### config.mk
export PLATFORM = asap7
export DESIGN_NAME = seq_ctrl_flat
export DESIGN_NICKNAME = d
export VERILOG_FILES = /design/src/rtl/seq_ctrl_pkg.sv /design/src/rtl/seq_ctrl_if.sv /design/src/rtl/seq_ctrl_wait.sv /design/src/rtl/seq_ctrl.sv /design/src/flat_wrapper.sv
export SDC_FILE = /design/constraint.sdc
export NUM_CORES = 1
export LEC_CHECK = 0
export BUFFER_PORTS_ARGS = -buffer_cell BUFx4_ASAP7_75t_R
export CAP_MARGIN = 20
export CORE_ASPECT_RATIO = 1.1
export CORE_MARGIN = 1.5
export CORE_UTILIZATION = 55
export CORNER = TC
export CTS_BUF_LIST = BUFx8_ASAP7_75t_R
export DETAILED_ROUTE_END_ITERATION = 10
export PLACE_DENSITY = 0.84
export SLEW_MARGIN = 20
export SYNTH_ARGS = -nofsm -noshare
export SYNTH_HDL_FRONTEND = slang
export SYNTH_HIERARCHICAL = 1
export SYNTH_MINIMUM_KEEP_SIZE = 0
export SYNTH_SLANG_ARGS = --single-unit
### constraint.sdc
# times in ps, capacitances in fF
create_clock -name clk -period 590 [get_ports clk]
set_input_delay 29.5 -clock clk [delete_from_list [all_inputs] [get_ports clk]]
set_output_delay 29.5 -clock clk [all_outputs]
set_load 2 [all_outputs]
### src/rtl/seq_ctrl_pkg.sv
// Shared constants for the sequencer: state codes, opcodes, mode masks and small decode helpers.
package seq_ctrl_pkg;

    typedef enum logic [2:0] {
        StNone   = 3'd0,
        StRst1   = 3'd1,
        StFetch  = 3'd2,
        StDecode = 3'd3,
        StExec   = 3'd4,
        StMem    = 3'd5,
        StWb     = 3'd6,
        StHalt   = 3'd7
    } state_e;

    // Fields are zero-extended to this width before decoding so helpers stay width-agnostic.
    typedef logic [31:0] word_t;

    localparam int unsigned OpNoop = 0;
    localparam int unsigned OpLod  = 1;
    localparam int unsigned OpStr  = 2;
    localparam int unsigned OpSwp  = 3;
    localparam int unsigned OpBra  = 4;
    localparam int unsigned OpBrr  = 5;
    localparam int unsigned OpBne  = 6;
    localparam int unsigned OpBnr  = 7;
    localparam int unsigned OpAlu  = 8;
    localparam int unsigned OpHlt  = 15;

    localparam int unsigned ModeZero  = 0;
    localparam int unsigned ModeOne   = 1;
    localparam int unsigned ModeEight = 8;
    localparam int unsigned ModeNine  = 9;

    function automatic logic is_branch(word_t op);
        return (op >= OpBra) && (op <= OpBnr);
    endfunction

    function automatic logic is_mem(word_t op);
        return (op == OpLod) || (op == OpStr);
    endfunction

    function automatic logic [1:0] alu_sel(word_t op, word_t mm);
        if (op == OpAlu) begin
            return (mm == ModeEight) ? 2'b01 : 2'b00;
        end
        if (is_mem(op)) begin
            if (mm == ModeEight) return 2'b11;
            if (mm == ModeOne || mm == ModeNine) return 2'b01;
        end
        return 2'b10;
    endfunction

endpackage

### src/rtl/seq_ctrl_if.sv
// Controller <-> datapath signal bundle; master is the sequencer, slave is the datapath.
interface seq_ctrl_if #(
    parameter int unsigned CCW = 4,
    parameter int unsigned OPW = 4
);
    logic [OPW-1:0] opcode;
    logic [CCW-1:0] mm;
    logic [CCW-1:0] stat;
    logic           mem_ack;
    logic           run;

    logic           ir_load;
    logic           pc_write;
    logic           pc_sel;
    logic           br_sel;
    logic           rb_sel;
    logic           rf_we;
    logic           dm_we;
    logic           mem_req;
    logic [1:0]     alu_op;
    logic [1:0]     wb_sel;
    logic [2:0]     state;
    logic           halted;
    logic           mem_err;

    modport master (
        input  opcode, mm, stat, mem_ack, run,
        output ir_load, pc_write, pc_sel, br_sel, rb_sel, rf_we, dm_we, mem_req,
        output alu_op, wb_sel, state, halted, mem_err
    );

    modport slave (
        output opcode, mm, stat, mem_ack, run,
        input  ir_load, pc_write, pc_sel, br_sel, rb_sel, rf_we, dm_we, mem_req,
        input  alu_op, wb_sel, state, halted, mem_err
    );
endinterface

### src/rtl/seq_ctrl_wait.sv
// MEM-state wait counter; flags the cycle on which the wait budget would be exhausted.
module seq_ctrl_wait #(
    parameter int unsigned MEM_TMO = 15
) (
    input  logic clk,
    input  logic rst,
    input  logic clr,
    input  logic inc,
    output logic timeout
);
    localparam int unsigned CW = (MEM_TMO < 1) ? 1 : $clog2(MEM_TMO + 1);
    localparam logic [CW-1:0] Last = CW'((MEM_TMO == 0) ? 0 : MEM_TMO - 1);

    logic [CW-1:0] cnt_q;

    always_ff @(posedge clk) begin
        if (rst || clr) begin
            cnt_q <= '0;
        end else if (inc) begin
            cnt_q <= cnt_q + 1'b1;
        end
    end

    // Counter would reach MEM_TMO on this edge without an ack.
    assign timeout = inc && (cnt_q == Last);
endmodule

### src/rtl/seq_ctrl.sv
// Multi-cycle instruction sequencer: fetch/decode/exec/mem/wb FSM driving datapath strobes.
module seq_ctrl
    import seq_ctrl_pkg::*;
#(
    parameter int unsigned CCW     = 4,
    parameter int unsigned OPW     = 4,
    parameter int unsigned MEM_TMO = 15
) (
    input logic        clk,
    input logic        rst,
    seq_ctrl_if.master bus
);
    state_e         state_q;
    logic [OPW-1:0] op_q;
    logic [CCW-1:0] mm_q;
    logic           mem_err_q;
    logic           timeout;
    logic           wait_inc;
    logic           cond_hit;
    word_t          op_live;
    word_t          op_lat;
    word_t          mm_lat;

    assign op_live  = word_t'(bus.opcode);
    assign op_lat   = word_t'(op_q);
    assign mm_lat   = word_t'(mm_q);
    assign cond_hit = |(bus.stat & bus.mm);
    assign wait_inc = (state_q == StMem) && is_mem(op_lat) && !bus.mem_ack;

    seq_ctrl_wait #(
        .MEM_TMO(MEM_TMO)
    ) u_wait (
        .clk    (clk),
        .rst    (rst),
        .clr    (state_q != StMem),
        .inc    (wait_inc),
        .timeout(timeout)
    );

    always_ff @(posedge clk) begin
        if (rst) begin
            state_q   <= StRst1;
            op_q      <= OPW'(OpNoop);
            mm_q      <= CCW'(ModeZero);
            mem_err_q <= 1'b0;
        end else begin
            case (state_q)
                StRst1:  state_q <= StFetch;
                StFetch: state_q <= StDecode;
                StDecode: begin
                    op_q <= bus.opcode;
                    mm_q <= bus.mm;
                    if (op_live == OpHlt) begin
                        state_q <= StHalt;
                    end else if (is_branch(op_live)) begin
                        state_q <= StFetch;
                    end else begin
                        state_q <= StExec;
                    end
                end
                StExec: state_q <= StMem;
                StMem: begin
                    if (timeout) begin
                        mem_err_q <= 1'b1;
                        state_q   <= StHalt;
                    end else if (!is_mem(op_lat) || bus.mem_ack) begin
                        state_q <= StWb;
                    end
                end
                StWb: state_q <= StFetch;
                StHalt: begin
                    if (bus.run) state_q <= StFetch;
                end
                default: state_q <= StRst1;
            endcase
        end
    end

    always_comb begin
        logic taken;
        taken        = 1'b0;
        bus.ir_load  = 1'b0;
        bus.pc_write = 1'b0;
        bus.pc_sel   = 1'b0;
        bus.br_sel   = 1'b0;
        bus.rb_sel   = 1'b0;
        bus.rf_we    = 1'b0;
        bus.dm_we    = 1'b0;
        bus.mem_req  = 1'b0;
        bus.alu_op   = 2'b00;
        bus.wb_sel   = 2'b00;
        case (state_q)
            StFetch: begin
                bus.ir_load  = 1'b1;
                bus.pc_write = 1'b1;
            end
            StDecode: begin
                bus.rb_sel = (op_live == OpStr) || (op_live == OpSwp);
                // Branch resolution looks at live inputs; fields are only latched at the end of DECODE.
                if (is_branch(op_live)) begin
                    taken = ((op_live == OpBra) || (op_live == OpBrr)) ? cond_hit : !cond_hit;
                    bus.pc_write = taken;
                    bus.pc_sel   = taken;
                    bus.br_sel   = taken && ((op_live == OpBra) || (op_live == OpBne));
                end
            end
            StExec: bus.alu_op = alu_sel(op_lat, mm_lat);
            StMem: begin
                bus.mem_req = is_mem(op_lat);
                bus.dm_we   = (op_lat == OpStr);
            end
            StWb: begin
                bus.rf_we = (op_lat == OpAlu) || (op_lat == OpLod) || (op_lat == OpSwp);
                if (op_lat == OpLod) begin
                    bus.wb_sel = 2'b01;
                end else if (op_lat == OpSwp) begin
                    bus.wb_sel = 2'b11;
                end
            end
            default: ;
        endcase
    end

    assign bus.state   = state_q;
    assign bus.halted  = (state_q == StHalt);
    assign bus.mem_err = mem_err_q;
endmodule

### src/flat_wrapper.sv
// flat-port wrapper written by rule: the top's interface ports become plain ports
module seq_ctrl_flat import seq_ctrl_pkg::*;
#(
    parameter int unsigned CCW     = 4,
    parameter int unsigned OPW     = 4,
    parameter int unsigned MEM_TMO = 15
)
  (clk, rst, bus_opcode, bus_mm, bus_stat, bus_mem_ack, bus_run, bus_ir_load, bus_pc_write, bus_pc_sel, bus_br_sel, bus_rb_sel, bus_rf_we, bus_dm_we, bus_mem_req, bus_alu_op, bus_wb_sel, bus_state, bus_halted, bus_mem_err);
  seq_ctrl_if #(.CCW(CCW), .OPW(OPW)) bus_i ();
  input logic clk;
  input logic rst;
  input wire logic [$bits(bus_i.opcode)-1:0] bus_opcode;
  input wire logic [$bits(bus_i.mm)-1:0] bus_mm;
  input wire logic [$bits(bus_i.stat)-1:0] bus_stat;
  input wire logic [$bits(bus_i.mem_ack)-1:0] bus_mem_ack;
  input wire logic [$bits(bus_i.run)-1:0] bus_run;
  output wire logic [$bits(bus_i.ir_load)-1:0] bus_ir_load;
  output wire logic [$bits(bus_i.pc_write)-1:0] bus_pc_write;
  output wire logic [$bits(bus_i.pc_sel)-1:0] bus_pc_sel;
  output wire logic [$bits(bus_i.br_sel)-1:0] bus_br_sel;
  output wire logic [$bits(bus_i.rb_sel)-1:0] bus_rb_sel;
  output wire logic [$bits(bus_i.rf_we)-1:0] bus_rf_we;
  output wire logic [$bits(bus_i.dm_we)-1:0] bus_dm_we;
  output wire logic [$bits(bus_i.mem_req)-1:0] bus_mem_req;
  output wire logic [$bits(bus_i.alu_op)-1:0] bus_alu_op;
  output wire logic [$bits(bus_i.wb_sel)-1:0] bus_wb_sel;
  output wire logic [$bits(bus_i.state)-1:0] bus_state;
  output wire logic [$bits(bus_i.halted)-1:0] bus_halted;
  output wire logic [$bits(bus_i.mem_err)-1:0] bus_mem_err;
  assign bus_i.opcode = bus_opcode;
  assign bus_i.mm = bus_mm;
  assign bus_i.stat = bus_stat;
  assign bus_i.mem_ack = bus_mem_ack;
  assign bus_i.run = bus_run;
  assign bus_ir_load = bus_i.ir_load;
  assign bus_pc_write = bus_i.pc_write;
  assign bus_pc_sel = bus_i.pc_sel;
  assign bus_br_sel = bus_i.br_sel;
  assign bus_rb_sel = bus_i.rb_sel;
  assign bus_rf_we = bus_i.rf_we;
  assign bus_dm_we = bus_i.dm_we;
  assign bus_mem_req = bus_i.mem_req;
  assign bus_alu_op = bus_i.alu_op;
  assign bus_wb_sel = bus_i.wb_sel;
  assign bus_state = bus_i.state;
  assign bus_halted = bus_i.halted;
  assign bus_mem_err = bus_i.mem_err;
  seq_ctrl #(.CCW(CCW), .OPW(OPW), .MEM_TMO(MEM_TMO)) u_core (.clk(clk), .rst(rst), .bus(bus_i));
endmodule
== Word-level counts from Yosys, hierarchy flattened ==
Index checks and enable logic that the tools add are counted.
Storage, ports and cells
  output and inout port bits: 17
  input port bits: 16
  logic and storage cells: 94
  register bits: 16
Cells by class
  $add $sub $neg: 1
  reduce and logical (&&, ||, !) cells: 21
  multiplexer cells: 40
  order comparisons: 2
  eq/ne operators: 24
  bitwise logic cells: 1
Operators with widths (count)
  2-to-1 mux 1 bit: 22
  2-to-1 mux 2 bit: 11
  equality test 4 bit (second input constant): 5
  one-hot mux 3 bit (6 select lines): 1
  equality test 4 x 2 -> 1 bit (second input constant): 4
  2-to-1 mux 3 bit: 5
  equality test 3 bit (second input constant): 4
  equality test 4 x 3 -> 1 bit (second input constant): 3
  logical OR 1 bit: 9
  equality test 4 x 1 -> 1 bit (second input constant): 2
  equality test 3 x 2 -> 1 bit (second input constant): 2
  logical AND 1 bit: 5
  adder 4 x 1 -> 4 bit (second input constant): 1
  bitwise AND 4 bit: 1
  >= comparator 4 x 3 -> 1 bit (second input constant): 1
  <= comparator 4 x 3 -> 1 bit (second input constant): 1
  AND reduction 2 bit: 2
  OR reduction 4 bit: 1
  equality test 3 x 1 -> 1 bit (second input constant): 1
  zero test 1 bit: 3
  inequality test 3 x 2 -> 1 bit (second input constant): 1
  inequality test 3 bit (second input constant): 1
  inequality test 2 bit (second input constant): 1
  one-hot mux 1 bit (2 select lines): 1
  OR reduction 2 bit: 1

== Longest topological paths before layout ==
Gate-level depths: netlist (run 1).
  word-level depth: 12
  gate-level depth with buffers: 8

== By module ==
The synthesis (run 1) kept the hierarchy.
Modules (own cells, without submodules)
  seq_ctrl: cells an instance 100, instances 1, seq. area each 3.499 um^2, area an instance 12.218 um^2
  seq_ctrl_wait: cells an instance 23, instances 1, seq. area each 1.166 um^2, area an instance 3.178 um^2

== Worst setup path before layout (run 1) ==
OpenSTA, ideal clock, no wires.
  path type: register to register
  from: register u_core.op_q[0]
  to: register u_core.state_q[1], in the netlist u_core/bus.state[1]
  cell stages (with the launch flop): 8
  library setup time: 20.7 ps
  data arrival time: 277.0 ps
  path buffers: 0
  required time: 569.3 ps
  setup slack: 292.3 ps
  period minus slack after synthesis: 297.7 ps
  path through: DFFHQNx1 XOR2x1 AND4x2 AND2x2 AND5x1 NOR2x1 AO221x1 NOR2x1
Between the ends
  word-level cells in the longest chain between the ends: 7
  elaborated cells on any way between the ends: 12
  classes of those cells: eq/ne (3); mux (2); reduce/logical (7)
Ends and longest elaborated chain
  from (decl): RTL line seq_ctrl.sv:14  | logic [OPW-1:0] op_q;
  from (signal assigned): RTL line seq_ctrl.sv:43  | op_q <= OPW'(OpNoop);
  from (signal assigned): RTL line seq_ctrl.sv:51  | op_q <= bus.opcode;
  equality test 4 x 1 -> 1 bit or equality test 4 x 2 -> 1 bit (tied branches): RTL line seq_ctrl_pkg.sv:39  | return (op == OpLod) || (op == OpStr);
  logical OR 1 bit (*): RTL line seq_ctrl_pkg.sv:39
  logical AND 1 bit (*) (2 in a row): RTL line seq_ctrl.sv:28  | assign wait_inc = (state_q == StMem) && is_mem(op_lat) && !bus.mem_ack;
  via u_core.wait_inc: RTL line seq_ctrl.sv:18  | logic wait_inc;
  logical AND 1 bit (*): RTL line seq_ctrl_wait.sv:25  | assign timeout = inc && (cnt_q == Last);
  via u_core.timeout: RTL line seq_ctrl.sv:17  | logic timeout;
  2-to-1 mux 3 bit or inequality test 3 x 2 -> 1 bit (tied branches)
  one-hot mux 3 bit (6 select lines) or AND reduction 2 bit (tied branches)
  to (signal assigned): RTL line seq_ctrl.sv:48  | StRst1: state_q <= StFetch;
  to (signal assigned): RTL line seq_ctrl.sv:49  | StFetch: state_q <= StDecode;
  to (signal assigned): RTL line seq_ctrl.sv:65  | state_q <= StHalt;
  to (decl): RTL line seq_ctrl.sv:13  | state_e state_q;
The timed path passes the listed nets; every way through them passes the cells marked *.
A chain may end at the register's enable or synchronous reset.

== Worst setup path in the final report (run 1) ==
  from: register u_core.state_q[2], in the netlist u_core/bus.state[2]
  to: register u_core.state_q[0], in the netlist u_core/bus.state[0]
Between the ends
  word-level cells in the longest chain between the ends: 6
  elaborated cells on any way between the ends: 16
  classes of those cells: eq/ne (9); mux (2); reduce/logical (5)
Ends and longest elaborated chain
  from (signal assigned): RTL line seq_ctrl.sv:42  | state_q <= StRst1;
  from (signal assigned): RTL line seq_ctrl.sv:48
  from (signal assigned): RTL line seq_ctrl.sv:49
  equality test 3 bit (*): RTL line seq_ctrl.sv:28
  logical AND 1 bit (*) (2 in a row): RTL line seq_ctrl.sv:28
  via u_core.wait_inc: RTL line seq_ctrl.sv:18
  logical AND 1 bit (*): RTL line seq_ctrl_wait.sv:25
  via u_core.timeout: RTL line seq_ctrl.sv:17
  2-to-1 mux 3 bit or inequality test 3 x 2 -> 1 bit (tied branches)
  one-hot mux 3 bit (6 select lines) or AND reduction 2 bit (tied branches)
Marked as above.

==> results.rst, run 1 <==
.. list-table::
   :header-rows: 1

   * - Metric
     - Value
   * - Path depth of the worst reg2reg path
     - 7
   * - Reg-to-reg critical path endpoint
     - u_core/bus.state[0]
   * - Post-synthesis average cell area
     - 0.1252 um^2
   * - Row count
     - 20
   * - Clock transition at the registers of the reported paths
     - 13 ps
   * - Class of the most critical hold timing path
     - in2reg
   * - Yosys top cell by area
     - DFFHQNx1_ASAP7_75t_R
   * - Fill cell total of the finished layout
     - roughly 160
   * - Cell type group with the largest total delay on the critical path
     - simple AND/OR/NAND/NOR gates
   * - Netlist Area Pre-Place
     - 15.40 um^2
   * - Maximum number of pins on one net before global-route repair
     - 19
   * - Slew headroom
     - a little over half
   * - Required time of the critical path
     - ~630 ps
   * - Total setup violations reported at the end of the flow
     - 0
   * - DRC Markers
     - 0
   * - Via count of the routed design
     - about 1,200
   * - Final total power
     - 0.1093 mW
   * - Distinct cell type count after synthesis
     - 36
   * - Number of iterations in the first detailed-routing pass
     - 3
   * - Post-route worst hold slack
     - 6.094 ps
   * - Wire length per cell
     - roughly 1.7 um
   * - Largest clock skew in the final design
     - 1.379 ps
   * - Synthesized net count
     - 139
   * - Maximum vdd drop
     - approximately 2500 uV
   * - Critical path, cell by cell
     - NOR2x1, AND4x2, AND2x2, AND5x1, NOR2x1, AO221x1, OR2x2
   * - Min Clock Period, post-route
     - 313.5 ps
   * - GRT Util Overall
     - 6.103%
   * - Unrepaired setup endpoints after global routing
     - no
   * - Power Dens Cells
     - between 5000 and 6000 nW/um^2
   * - Slew at the pin closest to its max-slew limit
     - 152.3 ps
   * - Chip height
     - about 8.5 um
   * - Static power due to leakage
     - 19.14 nW
   * - Share of the synthesized area in the top cell type
     - just over 30%
   * - Crit path arrival time
     - ~350 ps
   * - Average vias per placed instance
     - between 6 and 7
   * - Crit path launch type
     - register
   * - Crit-path max cell delay
     - approximately 90 ps
   * - Sink count of the clock tree
     - 16
   * - Buffers plus inverters on the worst setup path
     - 0
   * - Library cell appearing most often on the critical path
     - NOR2x1_ASAP7_75t_R
   * - Worst Hold Path Cells
     - 2
   * - Total negative slack
     - 0 ps
   * - Placer Congestion
     - 0.5349
   * - Global-route wire length before repair
     - around 530 um
   * - Number of DRC markers after the initial detailed-route iteration
     - 32
   * - Post-cts gate resize count
     - 0
   * - CTS root buf
     - BUFx8_ASAP7_75t_R
   * - Sequential cell area
     - ~4.7 um^2
   * - Fraction of final layout cells with drive strength greater than 1
     - between 40% and 50%
   * - Number of buffers created by CTS
     - 3
   * - Cell at the slowest stage of the critical path
     - DFFHQNx1_ASAP7_75t_R
   * - Gate Count Post-Synth
     - ~120
   * - Run status
     - finished, final reports clean
   * - Detailed-route wire length
     - between 300 and 400 um
   * - Max-cap violations
     - 0
   * - Number of inserted diodes
     - 0
   * - Post-cts hold buffer count
     - 0
   * - Total core area
     - 27.12 um^2
   * - Dominant cells by area after synthesis
     - DFFHQNx1_ASAP7_75t_R (30%), OA211x2_ASAP7_75t_R (6.1%), NAND2x1_ASAP7_75t_R (5.1%)
   * - Final count of pins violating max slew
     - 0
   * - Number of synthesis warnings
     - 34
   * - Remaining antenna violation count
     - 0
   * - Area occupied by multi-input gates
     - 8.748 um^2
   * - Share of synthesized flip-flops with an asynchronous set or reset
     - 0%
   * - Fraction of the cycle the final worst path needs
     - a little over half
   * - TritonCTS clock tree
     - built
   * - Worst skew pair latency
     - about 44 ps
   * - Horiz. Die Dim
     - between 8 and 9 um
   * - Initial Utilization
     - a little under three fifths
   * - Area Overhead vs Synth
     - 26.71%
   * - Reg-to-Reg Start
     - u_core/bus.state[2]
   * - Depth of the CTS H-tree
     - 1
   * - Post-detail-place hpwl
     - about 260 um
   * - Vias in the first global route
     - between 1,000 and 1,500
   * - Startpoint of the lowest-slack hold path
     - rst
   * - Count of input and output buffers
     - 32
   * - Post-layout utilization of the core
     - a little under three quarters
   * - Crit path max fanout
     - 9
   * - Max clock buf depth
     - 2
   * - Num ports
     - 33
   * - Slack of the worst reg-to-reg path
     - between 200 and 300 ps
   * - Critical Path Sink Type
     - register
   * - Global route overflow
     - 0
   * - Setup CP Type
     - reg2reg
   * - Primary flip-flop cell chosen by synthesis mapping
     - DFFHQNx1_ASAP7_75t_R
   * - Number of nets in the finished design
     - about 170
   * - Post-CTS setup buffers
     - 0
   * - Worst Hold Path EP
     - u_core/bus.state[2]
   * - Total of flip-flops plus latches after synthesis
     - 16
   * - Instance area after placement
     - ~19 um^2
   * - Share of the yosys chip area belonging to registers
     - a little under a third
   * - Final hold viol count
     - 0
   * - Overall die area
     - ~69 um^2
   * - Fmax
     - around 3200 MHz
   * - Post-Layout Inst Area
     - between 15 and 20 um^2
[synthesized netlist by cell type (2+ instances only)]
library cell           n
DFFHQNx1_ASAP7_75t_R  16
INVx1_ASAP7_75t_R     16
NAND2x1_ASAP7_75t_R    9
AND2x2_ASAP7_75t_R     8
AND3x1_ASAP7_75t_R     8
OA211x2_ASAP7_75t_R    8
OA21x2_ASAP7_75t_R     6
AND5x1_ASAP7_75t_R     5
INVx2_ASAP7_75t_R      5
NOR2x1_ASAP7_75t_R     5
AO21x1_ASAP7_75t_R     4
OR3x1_ASAP7_75t_R      4
AND4x1_ASAP7_75t_R     3
AO22x1_ASAP7_75t_R     2
BUFx12f_ASAP7_75t_R    2
BUFx3_ASAP7_75t_R      2
[layout by cell type (no fill, tap or decap), types with 6 or more instances in the layout]
cell | synthesis | final
AND3x1_ASAP7_75t_R | 8 | 8
NAND2x1_ASAP7_75t_R | 9 | 9
OA21x2_ASAP7_75t_R | 6 | 6
DFFHQNx1_ASAP7_75t_R | 16 | 16
AND2x2_ASAP7_75t_R | 8 | 8
BUFx4_ASAP7_75t_R | 0 | 32
OA211x2_ASAP7_75t_R | 8 | 8
INVx1_ASAP7_75t_R | 16 | 16
[metrics by stage]
| stage | setup WS [ps] | instances |
|---|---|---|
| 2_1_floorplan | 292.3 | 123 |
| 3_3_place_gp | 282.9 | 190 |
| 3_5_place_dp | 278.1 | 190 |
| 4_1_cts | 279.7 | 193 |
| 5_1_grt | 269.5 | 193 |
| 6_report | 276.5 | 193 |
[cells by family (layout without fill, tap and decap cells)]
kind of cell | after synthesis | in the layout | synth area share [%]
AO/OA/AOI/OAI | 27 | 27 | 20.83
AND/OR/NAND/NOR | 52 | 52 | 34.85
flip-flops | 16 | 16 | 30.30
buffers and inverters | 27 | 57 | 12.88
XOR/XNOR | 1 | 1 | 1.136
[layer usage]
metal	up-vias	global-route usage, %	wire length (um)
M1	489	-	-
M2	649	12.55	130
M3	75	11.77	147
M4	17	2.622	28
M5	0	3.032	17
M6	0	0	0
M7	-	0	0
[report_power, final]
part           total (mW)  switching [mW]  leakage (nW)  internal [mW]
clock              0.0275          0.0102         0.716         0.0173
sequential         0.0468         0.00746          3.57         0.0393
combinational      0.0351          0.0157          14.8         0.0194
total               0.109          0.0334          19.1         0.0760
[layout make-up]
type / count / area share, %
multi-input combinational: 80 / 44.84
sequential: 16 / 23.92
timing repair buffer: 32 / 16.74
tap: 40 / 5.979
inverter: 22 / 5.830
clock buffer: 3 / 2.691
[sequential cells by signal (all words and copies together) (netlist names)]
signal,flops
u_core/bus.mem_err,1
u_core/bus.state,3
u_core/mm_q,4
u_core/op_q,4
u_core/u_wait/cnt_q,4
[how the worst max path moves through the flow]
stage                   startpoint                   to  cells after the start
2_1_floorplan       u_core/op_q[0]  u_core/bus.state[1]                      7
3_3_place_gp   u_core/bus.state[2]  u_core/bus.state[1]                      7
3_5_place_dp   u_core/bus.state[2]  u_core/bus.state[1]                      7
4_1_cts        u_core/bus.state[2]  u_core/bus.state[0]                      7
5_1_grt        u_core/bus.state[2]  u_core/bus.state[0]                      7
6_report       u_core/bus.state[2]  u_core/bus.state[0]                      7
(Power assumes the default switching activity.)
==> run 2, diff against run 1 <==
CORE_UTILIZATION = 54   (was 55)
PLACE_DENSITY = 0.82   (was 0.84)
clock period = 310 ps   (was 590 ps; I/O delays follow)
==> run 2 against run 1 <==
  * Clock skew shrank 0.18 ps
  * Maximum frequency grew 8.0%
  * Via count grew 0.24%
  * Die area grew 1.2%
  * Wire length shrank 0.62%
==> results.rst, run 2 (synthesis results as in run 1) <==
.. list-table::
   :header-rows: 1

   * - Metric
     - Value
   * - Reg-to-reg critical path endpoint
     - u_core/bus.state[0]
   * - Setup CP Type
     - reg2reg
   * - Post-Layout Inst Area
     - 20.11 um^2 (+3.1%)
   * - Total setup violations reported at the end of the flow
     - 0 (unchanged)
   * - Wire length per cell
     - 1.605 um (-4.1%)
   * - Biggest regs
     - u_core/mm_q x4, u_core/op_q x4, u_core/u_wait/cnt_q x4
   * - Fraction of final layout cells with drive strength greater than 1
     - 51.25% (+2.2 points)
   * - Instance area after placement
     - 19.51 um^2 (+2.8%)
   * - Unrepaired setup endpoints after global routing
     - no
   * - Start point of the critical path
     - u_core/op_q[2]
   * - Count of input and output buffers
     - 32 (unchanged)
   * - Crit path max fanout
     - 6 (-3)
   * - Global route overflow
     - 0 (unchanged)
   * - Via count of the routed design
     - 1,233 (+0.24%)
   * - Reg-to-Reg Start
     - u_core/op_q[2]
   * - Maximum vdd drop
     - 6207 uV (+150%)
   * - Largest clock skew in the final design
     - 1.203 ps (-0.1762 ps)
   * - Global-route wire length before repair
     - 527 um (-1.3%)
   * - Worst Hold Path EP
     - u_core/bus.state[2]
   * - Leading cell type in the layout, fill and taps excluded
     - BUFx4_ASAP7_75t_R
   * - Worst Setup Slack, final
     - 19.66 ps (-256.8 ps)
   * - Area Overhead vs Synth
     - 30.59%
   * - Slack of the worst reg-to-reg path
     - 20 ps (-257 ps)
   * - Placed Instances
     - 196 (+3.2%)
   * - Number of inserted diodes
     - 0 (unchanged)
   * - Number of DRC markers after the initial detailed-route iteration
     - 25 (-22%)
   * - Overall die area
     - 69.58 um^2 (+1.2%)
   * - Maximum number of pins on one net before global-route repair
     - 19 (unchanged)
   * - Startpoint of the lowest-slack hold path
     - rst
   * - Chip height
     - 8.600 um (+0.61%)
   * - Required time of the critical path
     - 350 ps (-281 ps)
   * - Average vias per placed instance
     - 6.165 (-3.3%)
   * - Initial Utilization
     - 56.17% (-0.60 points)
   * - TritonCTS clock tree
     - built
   * - Placer Congestion
     - 0.5182 (-3.1%)
   * - Remaining antenna violation count
     - 0 (unchanged)
   * - Crit path launch type
     - register
   * - Depth of the CTS H-tree
     - 1 (unchanged)
   * - Clock transition at the registers of the reported paths
     - 13 ps (about the same)
   * - Worst skew pair latency
     - 43 ps (about the same)
   * - Run status
     - finished, final reports clean
   * - GRT Util Overall
     - 5.627% (-0.48 points)
   * - Slew at the pin closest to its max-slew limit
     - 147.1 ps (-5.278 ps)
   * - Final total power
     - 0.2133 mW (+95%)
   * - Path depth of the worst reg2reg path
     - 7 (unchanged)
   * - Crit path arrival time
     - 330 ps (-24 ps)
   * - Vias in the first global route
     - 1,230 (+1.8%)
   * - Critical Path Sink Type
     - register
   * - Max-cap violations
     - 0 (unchanged)
   * - Post-cts gate resize count
     - 0 (unchanged)
   * - Number of buffers created by CTS
     - 3 (unchanged)
   * - Final Non-Filler Cells
     - 200 (+3.6%)
   * - Post-detail-place hpwl
     - 265.7 um (+0.87%)
   * - Final hold viol count
     - 0 (unchanged)
   * - Detailed-route wire length
     - 321 um (-0.62%)
   * - Fmax
     - 3444 MHz (+8.0%)
   * - Total core area
     - 27.41 um^2 (+1.1%)
   * - Post-placement worst setup slack
     - 20.74 ps (-257.4 ps)
   * - Power Dens Cells
     - 10,610 nW/um^2 (+89%)
   * - Fraction of the cycle the final worst path needs
     - 93.66% (+41 points)
   * - Num ports
     - 33 (unchanged)
   * - DRC Markers
     - 0 (unchanged)
   * - Row count
     - 20 (unchanged)
   * - Min Clock Period, post-route
     - 290.3 ps (-23.15 ps)
   * - Sink count of the clock tree
     - 16 (unchanged)
   * - Total negative slack
     - 0 ps (unchanged)
   * - Final count of pins violating max slew
     - 0 (unchanged)
   * - Worst Hold Path Cells
     - 3 (+1)
   * - Number of iterations in the first detailed-routing pass
     - 2 (-1)
   * - Number of nets in the finished design
     - 178 (+4.1%)
   * - Horiz. Die Dim
     - 8.091 um (+0.58%)
   * - Slew headroom
     - 54.05% (+1.6 points)
   * - CTS root buf
     - BUFx8_ASAP7_75t_R
   * - Class of the most critical hold timing path
     - in2reg
   * - Static power due to leakage
     - 20.07 nW (+4.9%)
   * - Most frequent cells in the layout
     - BUFx4_ASAP7_75t_R (32), INVx1_ASAP7_75t_R (16), DFFHQNx1_ASAP7_75t_R (16)
   * - Max clock buf depth
     - 2 (unchanged)
## run 2: repair_timing
| item | 4_1_cts | 5_1_grt |
|---|---|---|
| hold buffers | 1 | 0 |
| setup buffers | 0 | 0 |
| endpoints found under the hold margin | 1 | 0 |
## run 2: worst max path at each step
stage	to	slack, ps
final	u_core/bus.state[0]	20
after CTS	u_core/bus.state[0]	21
after detailed placement	u_core/bus.state[1]	21
after global routing	u_core/bus.state[0]	12
after global placement	u_core/bus.state[1]	26
after floorplan	u_core/bus.state[1]	12
## run 2: stage by stage
stage	utilization (%)	hold slack (ps)
after floorplan	-	10.21
after global placement	71.17	38.35
after detailed placement	71.17	38.14
after CTS	73.35	6.541
after global routing	73.35	7.706
final	73.35	7.232
## run 2: power breakdown
| group | switching (mW) | internal [mW] | leakage [nW] |
|---|---|---|---|
| clock network | 0.0186 | 0.0329 | 0.716 |
| registers | 0.00669 | 0.0748 | 3.57 |
| logic | 0.0387 | 0.0417 | 15.8 |
## run 2: metal layers
metal	wire (um)	GRT usage [%]
M3	149	10.61
M4	37	2.972
M2	120	11.78
M5	13	2.149
M6	0	0
M7	0	0
## run 2: critical path: stages, from the launching register on
cell and delay [ps]:
DFFHQNx1_ASAP7_75t_R 62, AND2x2_ASAP7_75t_R 31, AND4x2_ASAP7_75t_R 40, AND2x2_ASAP7_75t_R 33, AND5x1_ASAP7_75t_R 47, NOR2x1_ASAP7_75t_R 13
AO221x1_ASAP7_75t_R 34, OR2x2_ASAP7_75t_R 25
## run 2: cell type report
class	instances	area, um^2
timing repair buffer	39	3.864
sequential	16	4.666
fill	154	7.305
clock buffer	3	0.5249
inverter	22	1.137
tap	40	1.166
multi-input combinational	80	8.748
